$ cat config.mk
export PLATFORM = asap7
export DESIGN_NAME = prio_event_decoder
export DESIGN_NICKNAME = d
export VERILOG_FILES = /design/src/rtl/prio_event_pkg.sv /design/src/rtl/prio_msb_index.sv /design/src/rtl/prio_event_decoder.sv
export SDC_FILE = /design/constraint.sdc
export NUM_CORES = 1
export LEC_CHECK = 0
export BUFFER_PORTS_ARGS = -buffer_cell BUFx4_ASAP7_75t_R
export CAP_MARGIN = 20
export CORE_MARGIN = 1.2
export CORE_UTILIZATION = 40
export CORNER = BC
export CTS_CLUSTER_DIAMETER = 20
export DETAILED_ROUTE_END_ITERATION = 16
export PLACE_DENSITY = 0.72
export SYNTH_ARGS = -nofsm -noshare
export SYNTH_HDL_FRONTEND = slang
export SYNTH_SLANG_ARGS = --single-unit
$ cat constraint.sdc
# times in ps, capacitances in fF
create_clock -name clk -period 606 [get_ports clk]
set_input_delay 90.9 -clock clk [delete_from_list [all_inputs] [get_ports clk]]
set_output_delay 90.9 -clock clk [all_outputs]
set_load 5 [all_outputs]
$ cat src/rtl/prio_event_pkg.sv
// Shared types and constants for the priority-encoded event decoder.
package prio_event_pkg;

  localparam int unsigned DROP_W = 8;
  localparam int unsigned CNT_W  = 6;
  localparam int unsigned SUM_W  = DROP_W + 1;

  typedef enum logic {
    IDLE = 1'b0,
    HOLD = 1'b1
  } state_t;

  // Number of set bits in a vector of up to 32 event lines.
  function automatic logic [CNT_W-1:0] popcount32(input logic [31:0] v);
    logic [CNT_W-1:0] cnt;
    cnt = '0;
    for (int unsigned i = 0; i < 32; i++) begin
      cnt = cnt + CNT_W'(v[i]);
    end
    return cnt;
  endfunction

endpackage

$ cat src/rtl/prio_msb_index.sv
// Combinational highest-set-bit encoder: bit N-1 has top priority.
module prio_msb_index #(
  parameter int unsigned N = 8
) (
  input  logic [N-1:0]         vec,
  output logic [$clog2(N)-1:0] idx,
  output logic                 any
);

  localparam int unsigned W = $clog2(N);

  // Ascending scan so the last (highest) set bit wins.
  always_comb begin
    idx = '0;
    any = 1'b0;
    for (int unsigned i = 0; i < N; i++) begin
      if (vec[i]) begin
        idx = W'(i);
        any = 1'b1;
      end
    end
  end

endmodule

$ cat src/rtl/prio_event_decoder.sv
// Sticky event capture drained one index at a time, highest line first,
// over a valid/ready handshake, with a saturating count of lost occurrences.
module prio_event_decoder
  import prio_event_pkg::*;
#(
  parameter int unsigned N = 8,
  parameter int unsigned W = $clog2(N)
) (
  input  logic              clk,
  input  logic              rst_n,
  input  logic [N-1:0]      evt_in,
  input  logic              clr,
  output logic              idx_valid,
  output logic [W-1:0]      idx,
  input  logic              idx_ready,
  output logic [N-1:0]      pending,
  output logic [DROP_W-1:0] drop_cnt,
  output logic              busy
);

  state_t              state, state_next;
  logic [W-1:0]        sel_idx;
  logic                sel_any;
  logic                load;
  logic [N-1:0]        taken;
  logic [N-1:0]        drops;
  logic [N-1:0]        pending_next;
  logic [W-1:0]        idx_next;
  logic                valid_next;
  logic [DROP_W-1:0]   drop_next;
  logic                busy_next;
  logic [SUM_W-1:0]    drop_sum;

  // Selection always works on the registered pending value.
  prio_msb_index #(.N(N)) u_msb (
    .vec (pending),
    .idx (sel_idx),
    .any (sel_any)
  );

  always_ff @(posedge clk or negedge rst_n) begin
    if (!rst_n) state <= IDLE;
    else        state <= state_next;
  end

  always_comb begin
    state_next   = state;
    load         = 1'b0;
    taken        = '0;
    idx_next     = idx;
    valid_next   = idx_valid;
    pending_next = pending;
    drops        = '0;
    drop_sum     = '0;
    drop_next    = drop_cnt;
    busy_next    = 1'b0;

    case (state)
      IDLE: begin
        if (sel_any) begin
          load       = 1'b1;
          state_next = HOLD;
        end
      end
      HOLD: begin
        if (idx_valid && idx_ready) begin
          if (sel_any) begin
            load = 1'b1;
          end else begin
            valid_next = 1'b0;
            state_next = IDLE;
          end
        end
      end
      default: state_next = IDLE;
    endcase

    if (load) begin
      idx_next       = sel_idx;
      valid_next     = 1'b1;
      taken[sel_idx] = 1'b1;
    end

    // A bit moving to the holding register this edge may re-arm without loss.
    pending_next = (pending & ~taken) | evt_in;
    drops        = evt_in & pending & ~taken;
    drop_sum     = SUM_W'(drop_cnt) + SUM_W'(popcount32(32'(drops)));
    drop_next    = drop_sum[DROP_W] ? {DROP_W{1'b1}} : drop_sum[DROP_W-1:0];

    if (clr) begin
      state_next   = IDLE;
      idx_next     = '0;
      valid_next   = 1'b0;
      pending_next = '0;
      drop_next    = '0;
    end

    busy_next = valid_next | (|pending_next);
  end

  always_ff @(posedge clk or negedge rst_n) begin
    if (!rst_n) begin
      pending   <= '0;
      idx       <= '0;
      idx_valid <= 1'b0;
      drop_cnt  <= '0;
      busy      <= 1'b0;
    end else begin
      pending   <= pending_next;
      idx       <= idx_next;
      idx_valid <= valid_next;
      drop_cnt  <= drop_next;
      busy      <= busy_next;
    end
  end

endmodule

==> results.ini, run 1 <==
[timing]
period_minus_slack_ps = 567
hold_violations = 0
timing.fmax_ghz = 1.76
max_slew_margin_pct = 74.6
final-setup-viol-count = 0
fin_crit_sh_pct = 93.6
worst_slack_ps = 39.0
worst_pin_slew_ps = 81.4
drv_slew = 0
rsz0062_at_grt = false
clock_skew_ps = 3.90
hold_ws_ps = 43.6

[synthesis]
synth-xor-area-share_pct = 4.72
async_reset_ff_share_pct = 100
yosys-top-cells-area = DFFASRHQNx1 35%, INVx1 6.4%, AO21x1 5.2%
synth_comb_area_leader = compound AO/OA/AOI/OAI gates
synth_warnings = 1
synthTopCellsByCount = 35 x INVx1, 22 x DFFASRHQNx1, 14 x AO21x1, 8 x AND2x2
synth_area_sq_um = 23.8
ys.flop_type = DFFASRHQNx1
syn_area_per_cell_sq_um = 0.134
postSynthCellCount = 177
synth.distinct_cells = 36
yosys_register_bits = 22
yosys.area.top_type_share_pct = 35.1
synthAdderAreaFrac_pct = 5.95
synth-compound-area-share_pct = 24.2
yosys.area.top_type = DFFASRHQNx1
yosys.area_share.simple_pct = 20.0
synth_most_common_cell = INVx1
yosysSeqAreaShare_pct = 35.1

[hold_path]
hp-class = reg2reg
min-delay-start = drop_cnt[7]$_DFF_PN0_

[routing]
routed_wl_microns = 467
wl_per_cell_microns = 1.58
vias_per_cell = 5.91
dr.pass1.iters = 4
num_vias = 1750
ant_nets = 0
drtIter0Drc = 38
drc_errors = 0

[finish]
antennaDiodeCount = 0
seqCellArea_sq_um = 8.34
fin_nets = 259
area_growth_pct = 27.7
drive_gt1_share_pct = 39.6
final_cells = 296
multi_input_area_sq_um = 13.0
fillers = 332

[floorplanning]
die_area_sq_um = 102
fp.coreArea_sq_um = 58.0
die_h_microns = 10.1
die-width_microns = 10.1
start_util_pct = 41.0
boundaryPins = 33
row_count = 28

[global_route]
grtUsageTotal_pct = 5.97
grt_pass1_vias = 1690
grt_max_degree = 23
grt-ovfl-total = 0
grt_pass1_wl_microns = 782

[power_and_ir_drop]
finalPower_w = 0.000187
vdd_drop_max_v = 0.00122
p_per_area_nw_per_um2 = 6170
p_leak_nw = 16.0

[worst_setup_path]
cp-startpoint = pending[5]$_DFF_PN0_
worstPathRequired_ps = 629
crit_path_start_kind = flip-flop
worstPathArrival_ps = 590
critPathKind = reg2reg
reg2reg_from = pending[5]$_DFF_PN0_
path_max_fanout = 5
endpoint_kind = flip-flop

[place]
hpwl_microns = 391
post-place-ws_ps = -12.6
place_inst = 291
io_buffers = 32
routabilityCongestion = 0.528

[clocking]
clk_pin_slew_ps = 26
cts.sinks = 22
clk_path_buf_depth = 2
cts_root_buf = BUFx2
cts_max_level = 1
worstSkewPairLatency_ps = 36
cts_tree = built
cts_made_buffers = 3

[run_status]
outcome = complete, no violations

[job]
drv_cap = 0

==> layout make-up <==
cell class	count	area share [%]
Tap cell	56	5.38
Inverter	39	5.86
Tie cell	22	3.17
Timing Repair Buffer	44	14.4
Sequential cell	22	27.5
Multi-Input combinational cell	110	43.0
Clock buffer	3	0.720
==> per-layer routing <==
layer / track usage, % / wire length (microns) / vias to the layer above / part of all wire, %
M3: 11.5 / 225 / 77 / 48
M6: 0 / 0 / 0 / 0
M2: 13.8 / 185 / 978 / 40
M1: - / - / 676 / -
M4: 1.53 / 39 / 19 / 8.4
M5: 2.26 / 17 / 0 / 3.6
M7: 0 / 0 / - / 0
==> power breakdown <==
part / total, W / internal [W] / switching (W)
Clock: 0.0000232 / 0.00000681 / 0.0000164
Combinational: 0.000109 / 0.0000495 / 0.0000590
Sequential: 0.0000556 / 0.0000473 / 0.00000830
==> stage by stage <==
stage | utilization [%] | TNS [ps] | cell area, sq um
2_1_floorplan | - | 0 | 24.7
3_3_place_gp | 51.6 | -4.01 | 29.9
3_5_place_dp | 51.6 | -55.0 | 29.9
4_1_cts | 52.0 | 0 | 30.1
5_1_grt | 52.4 | 0 | 30.4
6_report | 52.4 | 0 | 30.4
==> placed cells by master (no fill, tap or decap), types with 7 or more instances in the layout <==
cell | synthesis | layout
AND2x2 | 8 | 8
AO21x1 | 14 | 14
AOI21x1 | 7 | 7
BUFx3 | 1 | 11
BUFx4 | 0 | 32
DFFASRHQNx1 | 22 | 22
INVx1 | 35 | 35
NOR2x1 | 7 | 7
OA21x2 | 7 | 7
OR2x2 | 7 | 7
TIEHIx1 | 1 | 22
==> timing repair <==
action / CTS / global route
setup buffers: 0 / 2
resized for setup: 0 / 0
endpoints found under the setup margin: 0 / 5
endpoints found under the hold margin: 0 / 0
hold buffers: 0 / 0
==> sequential cells by signal, indices dropped and copies added, names as in the netlist <==
signal	flops
busy	1
drop_cnt	8
idx	3
idx_valid	1
pending	8
state	1
==> worst paths after layout <==
path                       slack (ps)                     to  cells past startpoint
setup / recovery                   39  drop_cnt[0]$_DFF_PN0_                     18
hold / removal                     44  drop_cnt[7]$_DFF_PN0_                      1
setup reg to reg                   39  drop_cnt[0]$_DFF_PN0_                     18
hold reg to reg                    44  drop_cnt[7]$_DFF_PN0_                      1
max in group asynchronous         533  drop_cnt[1]$_DFF_PN0_                      1
min in group asynchronous          56   pending[1]$_DFF_PN0_                      1
==> cells by family (layout without fill, tap and decap cells) <==
kind of cell               after synthesis  in the layout
buffers and inverters                   44             86
other                                    1             22
DFF                                     22             22
AOI/OAI and AO/OA                       47             47
xor gates and xnor gates                 7              7
and+or+nand+nor                         48             48
adders and majority gates                8              8
==> critical path, cell delays in order, from the launching register on <==
cell and delay (ps):
DFFASRHQNx1 55, AND4x2 37, NAND2x2 13, NAND3x2 15, NOR2x1 19, AOI21x1 13
NAND2x1 11, FAx1 45, FAx1 58, INVx1 14, FAx1 70, FAx1 27
INVx1 17, FAx1 30, AOI221x1 28, OR4x1 32, OR2x2 19, OR3x1 36
AOI21x1 14
Power figures use the tool's default switching activity.
==> run 2, diff against run 1 <==
--- a/config.mk
+++ b/config.mk
@@ -5,14 +5,15 @@
 export SDC_FILE = /design/constraint.sdc
 export NUM_CORES = 1
 export LEC_CHECK = 0
+export ABC_AREA = 1
 export BUFFER_PORTS_ARGS = -buffer_cell BUFx4_ASAP7_75t_R
 export CAP_MARGIN = 20
-export CORE_MARGIN = 1.2
 export CORE_UTILIZATION = 40
 export CORNER = BC
 export CTS_CLUSTER_DIAMETER = 20
 export DETAILED_ROUTE_END_ITERATION = 16
 export PLACE_DENSITY = 0.72
+export SLEW_MARGIN = 5
 export SYNTH_ARGS = -nofsm -noshare
 export SYNTH_HDL_FRONTEND = slang
 export SYNTH_SLANG_ARGS = --single-unit
==> run 2 against run 1 <==
Largest cell class unchanged. Non-clock buffer count shrank 12. Critical path depth shrank 1. Hold slack lost 3.8 ps. First-iteration DRC count shrank 11%. Critical endpoint is now drop_cnt[6]$_DFF_PN0_.
==> results.ini, run 2 <==
[run_status]
outcome = complete, no violations

[power_and_ir_drop]
p_per_area_nw_per_um2 = 5890
finalPower_w = 0.000174
p_comb_share_pct = 55.6
vdd_drop_max_v = 0.00154
seqPwrFrac_pct = 30.9
p_switching_w = 0.0000810
p_leak_nw = 14.5
internal_power_w = 0.0000932
switching_share_pct = 46.5
clkPwrFrac_pct = 13.6

[timing]
timing.fmax_ghz = 1.85
rsz0062_at_grt = false
hold_ws_ps = 39.8
hold_violations = 0
worst_pin_slew_ps = 68.1
drv_slew = 0
max_slew_margin_pct = 78.7
clock_skew_ps = 2.95
final-setup-viol-count = 0
fin_crit_sh_pct = 89.0
setup_tns_ps = 0
period_minus_slack_ps = 539

[worst_setup_path]
critPathKind = reg2reg
crit_path_start_kind = flip-flop
path_max_fanout = 9
crit_family = adder cells
path_buf_inv = 2
worstPathArrival_ps = 562
reg2reg_from = pending[6]$_DFF_PN0_
cp-startpoint = pending[6]$_DFF_PN0_
crit_path_max_incr_delay_ps = 65
cp_common_cell = FAx1
endpoint_kind = flip-flop
worstPathRequired_ps = 629
path_cells = NAND2x2 > NOR2x2 > AOI21x1 > NAND3x1 > NAND3x1 > FAx1 > FAx1 > INVx1 > FAx1 > FAx1 > INVx1 > FAx1 > AOI21x1 > NOR2x2 > NAND2x1 > AND2x2 > NOR2x2
slowest_stage = DFFASRHQNx1

[clocking]
cts_root_buf = BUFx2
cts_made_buffers = 3
cts_resized = 0
cts_max_level = 1
cts_tree = built
cts-hold-fix-buffers = 0
cts_setup_buffers = 0
clk_path_buf_depth = 2
worstSkewPairLatency_ps = 35
cts.sinks = 22
clk_pin_slew_ps = 28

[finish]
stdcell_area_sq_um = 29.6
area_growth_pct = 24.5
layout_common_cells = 32 x INVx1, 32 x BUFx4, 22 x AOI21x1, 22 x DFFASRHQNx1, 22 x TIEHIx1
top_regs = drop_cnt: 8 flops, pending: 8 flops, idx: 3 flops
drive_gt1_share_pct = 28.3
fillers = 333
antennaDiodeCount = 0
fin_nets = 252
final_cells = 289

[global_route]
grt-ovfl-total = 0
grtUsageTotal_pct = 6.22
grt_pass1_vias = 1602
grt_pass1_wl_microns = 758
grt_max_degree = 23

[synthesis]
postSynthCellCount = 179
synth_most_common_cell = INVx1
synth.distinct_cells = 26
syn_area_per_cell_sq_um = 0.133
ys.flop_type = DFFASRHQNx1
yosys_register_bits = 22
yosysSeqAreaShare_pct = 35.1
async_reset_ff_share_pct = 100
yosys.area.top_type_share_pct = 35.1
synthTopCellsByCount = 32 x INVx1, 22 x AOI21x1, 22 x DFFASRHQNx1, 19 x NOR2x1, 16 x NAND2x1
yosys.area.top_type = DFFASRHQNx1
synth_warnings = 1
yosys-top-cells-area = DFFASRHQNx1 35%, AOI21x1 11%, NOR2x1 7.0%
synth_area_sq_um = 23.8

[routing]
drc_errors = 0
ant_nets = 0
num_vias = 1627
drtIter0Drc = 34
routed_wl_microns = 446
wl_per_cell_microns = 1.54
dr.pass1.iters = 3
vias_per_cell = 5.63

[place]
hpwl_microns = 372
placed_cell_area_sq_um = 29.4
place_inst = 286
routabilityCongestion = 0.544
io_buffers = 32

[floorplanning]
start_util_pct = 41.0
fp.coreArea_sq_um = 58.0
die-width_microns = 9.71
boundaryPins = 33
die_h_microns = 9.71
die_area_sq_um = 94.3
row_count = 28

[job]
drv_cap = 0

[hold_path]
min-delay-start = drop_cnt[7]$_DFF_PN0_
hp-class = reg2reg

-- run 2: cell types whose count changed after synthesis, moves of 5 or more --
cell,before,now
OR3x1,6,0
AO21x1,14,3
AOI21x1,7,22
OAI21x1,2,8
NAND2x1,6,16
NOR2x1,7,19
NAND3x1,1,9
INVx2,3,8
OR2x2,7,0
-- run 2: metal layers --
metal / GRT usage [%] / wire (microns) / share of wire [%] / up-vias
M1: - / - / - / 627
M2: 14.8 / 177 / 40 / 895
M3: 11.7 / 210 / 47 / 77
M4: 1.22 / 34 / 7.6 / 28
M5: 2.77 / 23 / 5.2 / 0
M6: 0 / 0 / 0 / 0
M7: 0 / 0 / 0 / -
-- run 2: worst register-to-register path: stages, from the launching register on --
cell	delay, ps
DFFASRHQNx1	65
NAND2x2	16
NOR2x2	17
AOI21x1	31
NAND3x1	33
NAND3x1	16
FAx1	57
FAx1	60
INVx1	15
FAx1	50
FAx1	41
INVx1	15
FAx1	28
AOI21x1	25
NOR2x2	19
NAND2x1	12
AND2x2	20
NOR2x2	7
-- run 2: path summary, 6_finish.rpt --
path	end	slack [ps]	depth (start not counted)
max	drop_cnt[6]$_DFF_PN0_	67	17
min	drop_cnt[7]$_DFF_PN0_	40	1
max reg2reg	drop_cnt[6]$_DFF_PN0_	67	17
min reg2reg	drop_cnt[7]$_DFF_PN0_	40	1
max in group asynchronous	pending[4]$_DFF_PN0_	537	1
min in group asynchronous	drop_cnt[5]$_DFF_PN0_	57	1
-- run 2: cell type report --
| type | instances | area [sq um] | share of cell area [%] |
|---|---|---|---|
| Tap cell | 56 | 1.63 | 5.52 |
| Multi-Input combinational cell | 114 | 13.3 | 45.0 |
| Tie cell | 22 | 0.962 | 3.25 |
| Clock buffer | 3 | 0.219 | 0.739 |
| Sequential cell | 22 | 8.34 | 28.2 |
| Timing Repair Buffer | 32 | 3.27 | 11.0 |
| Inverter | 40 | 1.87 | 6.31 |
-- run 2: metrics by stage --
step	worst slack, ps	util, %
4_1_cts	64.4	51.1
6_report	66.6	51.1
5_1_grt	37.5	51.1
3_5_place_dp	35.4	50.7
2_1_floorplan	84.2	-
3_3_place_gp	45.5	50.7
-- run 2: power by group through the flow --
stage	registers (W)	logic, W	clock network, W
finish	0.0000537	0.0000968	0.0000236
global route	0.0000543	0.000101	0.0000256
global placement	0.0000550	0.0000966	0
floorplan	0.0000543	0.0000776	0
CTS	0.0000539	0.0000972	0.0000240
detailed placement	0.0000552	0.0000969	0
-- run 2: cells by family (layout without fill, tap and decap cells) --
group                    Yosys count  count (layout)  synth area share, %
XOR/XNOR                           5               5                 3.43
AO/OA/AOI/OAI                     40              40                 19.4
other                              1              22                0.184
AND/OR/NAND/NOR                   63              63                 28.3
adder cells (fa/ha/maj)            6               6                 4.84
flip-flops                        22              22                 35.1
buffers and inverters             42              75                 8.77
==> run 3, diff against run 2 <==
--- a/config.mk
+++ b/config.mk
@@ -12,7 +12,7 @@
 export CORNER = BC
 export CTS_CLUSTER_DIAMETER = 20
 export DETAILED_ROUTE_END_ITERATION = 16
-export PLACE_DENSITY = 0.72
+export PLACE_DENSITY = 0.62
 export SLEW_MARGIN = 5
 export SYNTH_ARGS = -nofsm -noshare
 export SYNTH_HDL_FRONTEND = slang
==> run 3 against run 2 <==
Flip-flop and latch count did not move. Highest routed layer unchanged. Clock power rose by 2%. Critical path depth rose by 1. Combinational power barely moved. Fmax rose by 2.9%. Via count rose by 2.5%. Clock-buffer cell count did not move. Non-clock buffer count rose by 1.
==> results.ini, run 3 (synthesized netlist as in run 2, its figures left out) <==
[finish]
fillers = 335
antennaDiodeCount = 0
drive_gt1_share_pct = 28.6
fin_util_pct = 51.2
top_regs = drop_cnt: 8 flops, pending: 8 flops, idx: 3 flops
layout_common_cells = 32 x INVx1, 32 x BUFx4, 22 x AOI21x1, 22 x DFFASRHQNx1, 22 x TIEHIx1
area_growth_pct = 24.8
final_cells = 290
fin_nets = 253

[power_and_ir_drop]
switching_share_pct = 46.5
seqPwrFrac_pct = 30.8
p_comb_share_pct = 55.5
p_switching_w = 0.0000814
p_per_area_nw_per_um2 = 5890
p_leak_nw = 14.5
vdd_drop_max_v = 0.00151
internal_power_w = 0.0000935
clkPwrFrac_pct = 13.7
finalPower_w = 0.000175

[hold_path]
min-delay-start = drop_cnt[7]$_DFF_PN0_
hp-class = reg2reg

[timing]
period_minus_slack_ps = 524
hold_violations = 0
rsz0062_at_grt = false
worst_slack_ps = 82.1
setup_tns_ps = 0
drv_slew = 0
timing.fmax_ghz = 1.91
max_slew_margin_pct = 81.1
fin_crit_sh_pct = 86.5
final-setup-viol-count = 0
clock_skew_ps = 2.98
worst_pin_slew_ps = 60.4

[clocking]
cts_resized = 0
cts-hold-fix-buffers = 0
cts_tree = built
worstSkewPairLatency_ps = 36
cts_made_buffers = 3
cts_setup_buffers = 0
cts.sinks = 22
clk_pin_slew_ps = 28
clk_path_buf_depth = 2
cts_root_buf = BUFx2
cts_max_level = 1

[global_route]
grt_pass1_wl_microns = 737
grtUsageTotal_pct = 6.13
grt-ovfl-total = 0
grt_max_degree = 23
grt_pass1_vias = 1547

[floorplanning]
row_count = 28
die-width_microns = 9.71
start_util_pct = 41.0
die_area_sq_um = 94.3
fp.coreArea_sq_um = 58.0
boundaryPins = 33
die_h_microns = 9.71

[worst_setup_path]
endpoint_kind = flip-flop
worstPathArrival_ps = 547
critPathKind = reg2reg
reg2reg_from = pending[6]$_DFF_PN0_
path_max_fanout = 5
worstPathRequired_ps = 629
cp-startpoint = pending[6]$_DFF_PN0_
crit_path_start_kind = flip-flop

[place]
place_inst = 287
io_buffers = 32
hpwl_microns = 371
routabilityCongestion = 0.549
post-place-ws_ps = 58.9

[job]
drv_cap = 0

[routing]
vias_per_cell = 5.75
routed_wl_microns = 449
wl_per_cell_microns = 1.55
drtIter0Drc = 9
drc_errors = 0
ant_nets = 0
dr.pass1.iters = 2
num_vias = 1667

[run_status]
outcome = complete, no violations

-- run 3: power groups by stage --
stage / Clock (W) / Combinational, W / Sequential, W
2_1_floorplan: 0 / 0.0000776 / 0.0000543
3_5_place_dp: 0 / 0.0000976 / 0.0000553
3_3_place_gp: 0 / 0.0000975 / 0.0000552
5_1_grt: 0.0000262 / 0.000102 / 0.0000544
6_report: 0.0000240 / 0.0000971 / 0.0000539
4_1_cts: 0.0000245 / 0.0000978 / 0.0000540
-- run 3: final cells by class --
cell class | count | area [sq um] | area share [%]
timing repair buffer | 33 | 3.35 | 11.3
tie | 22 | 0.962 | 3.24
sequential | 22 | 8.34 | 28.1
multi-input combinational | 114 | 13.3 | 44.8
clock buffer | 3 | 0.219 | 0.737
tap | 56 | 1.63 | 5.50
inverter | 40 | 1.87 | 6.29
-- run 3: critical path, cell delays in order, from the launching register on --
cell	delay [ps]
DFFASRHQNx1	65
NAND2x2	20
INVx1	9
NAND2x1	16
NOR2x1	17
NAND3x1	21
NAND3x1	13
FAx1	56
FAx1	59
INVx1	15
FAx1	51
FAx1	41
INVx1	16
FAx1	28
AOI21x1	25
NOR2x2	18
NAND2x1	12
AND2x2	20
NOR2x2	7
-- run 3: path summary, 6_finish.rpt --
check                                         to  slack [ps]  cells after the start
max reg2reg                drop_cnt[6]$_DFF_PN0_          82                     18
min                        drop_cnt[7]$_DFF_PN0_          40                      1
min reg2reg                drop_cnt[7]$_DFF_PN0_          40                      1
min in group asynchronous  drop_cnt[5]$_DFF_PN0_          58                      1
max                        drop_cnt[6]$_DFF_PN0_          82                     18
max in group asynchronous   pending[5]$_DFF_PN0_         536                      1
-- run 3: layer usage --
layer  GRT usage [%]  wire length, microns  up-vias
M6                 0                     0        0
M1                 -                     -      630
M3              11.3                   214       75
M2              15.0                   195      938
M5              2.46                    17        0
M4              1.22                    21       24
M7                 0                     0        -
-- run 3: stage by stage --
| stage | hold WS, ps | area [sq um] |
|---|---|---|
| after floorplan | 38.3 | 24.7 |
| after global placement | 39.5 | 29.5 |
| after detailed placement | 40.0 | 29.5 |
| after CTS | 40.1 | 29.7 |
| after global routing | 41.2 | 29.7 |
| final | 39.5 | 29.7 |
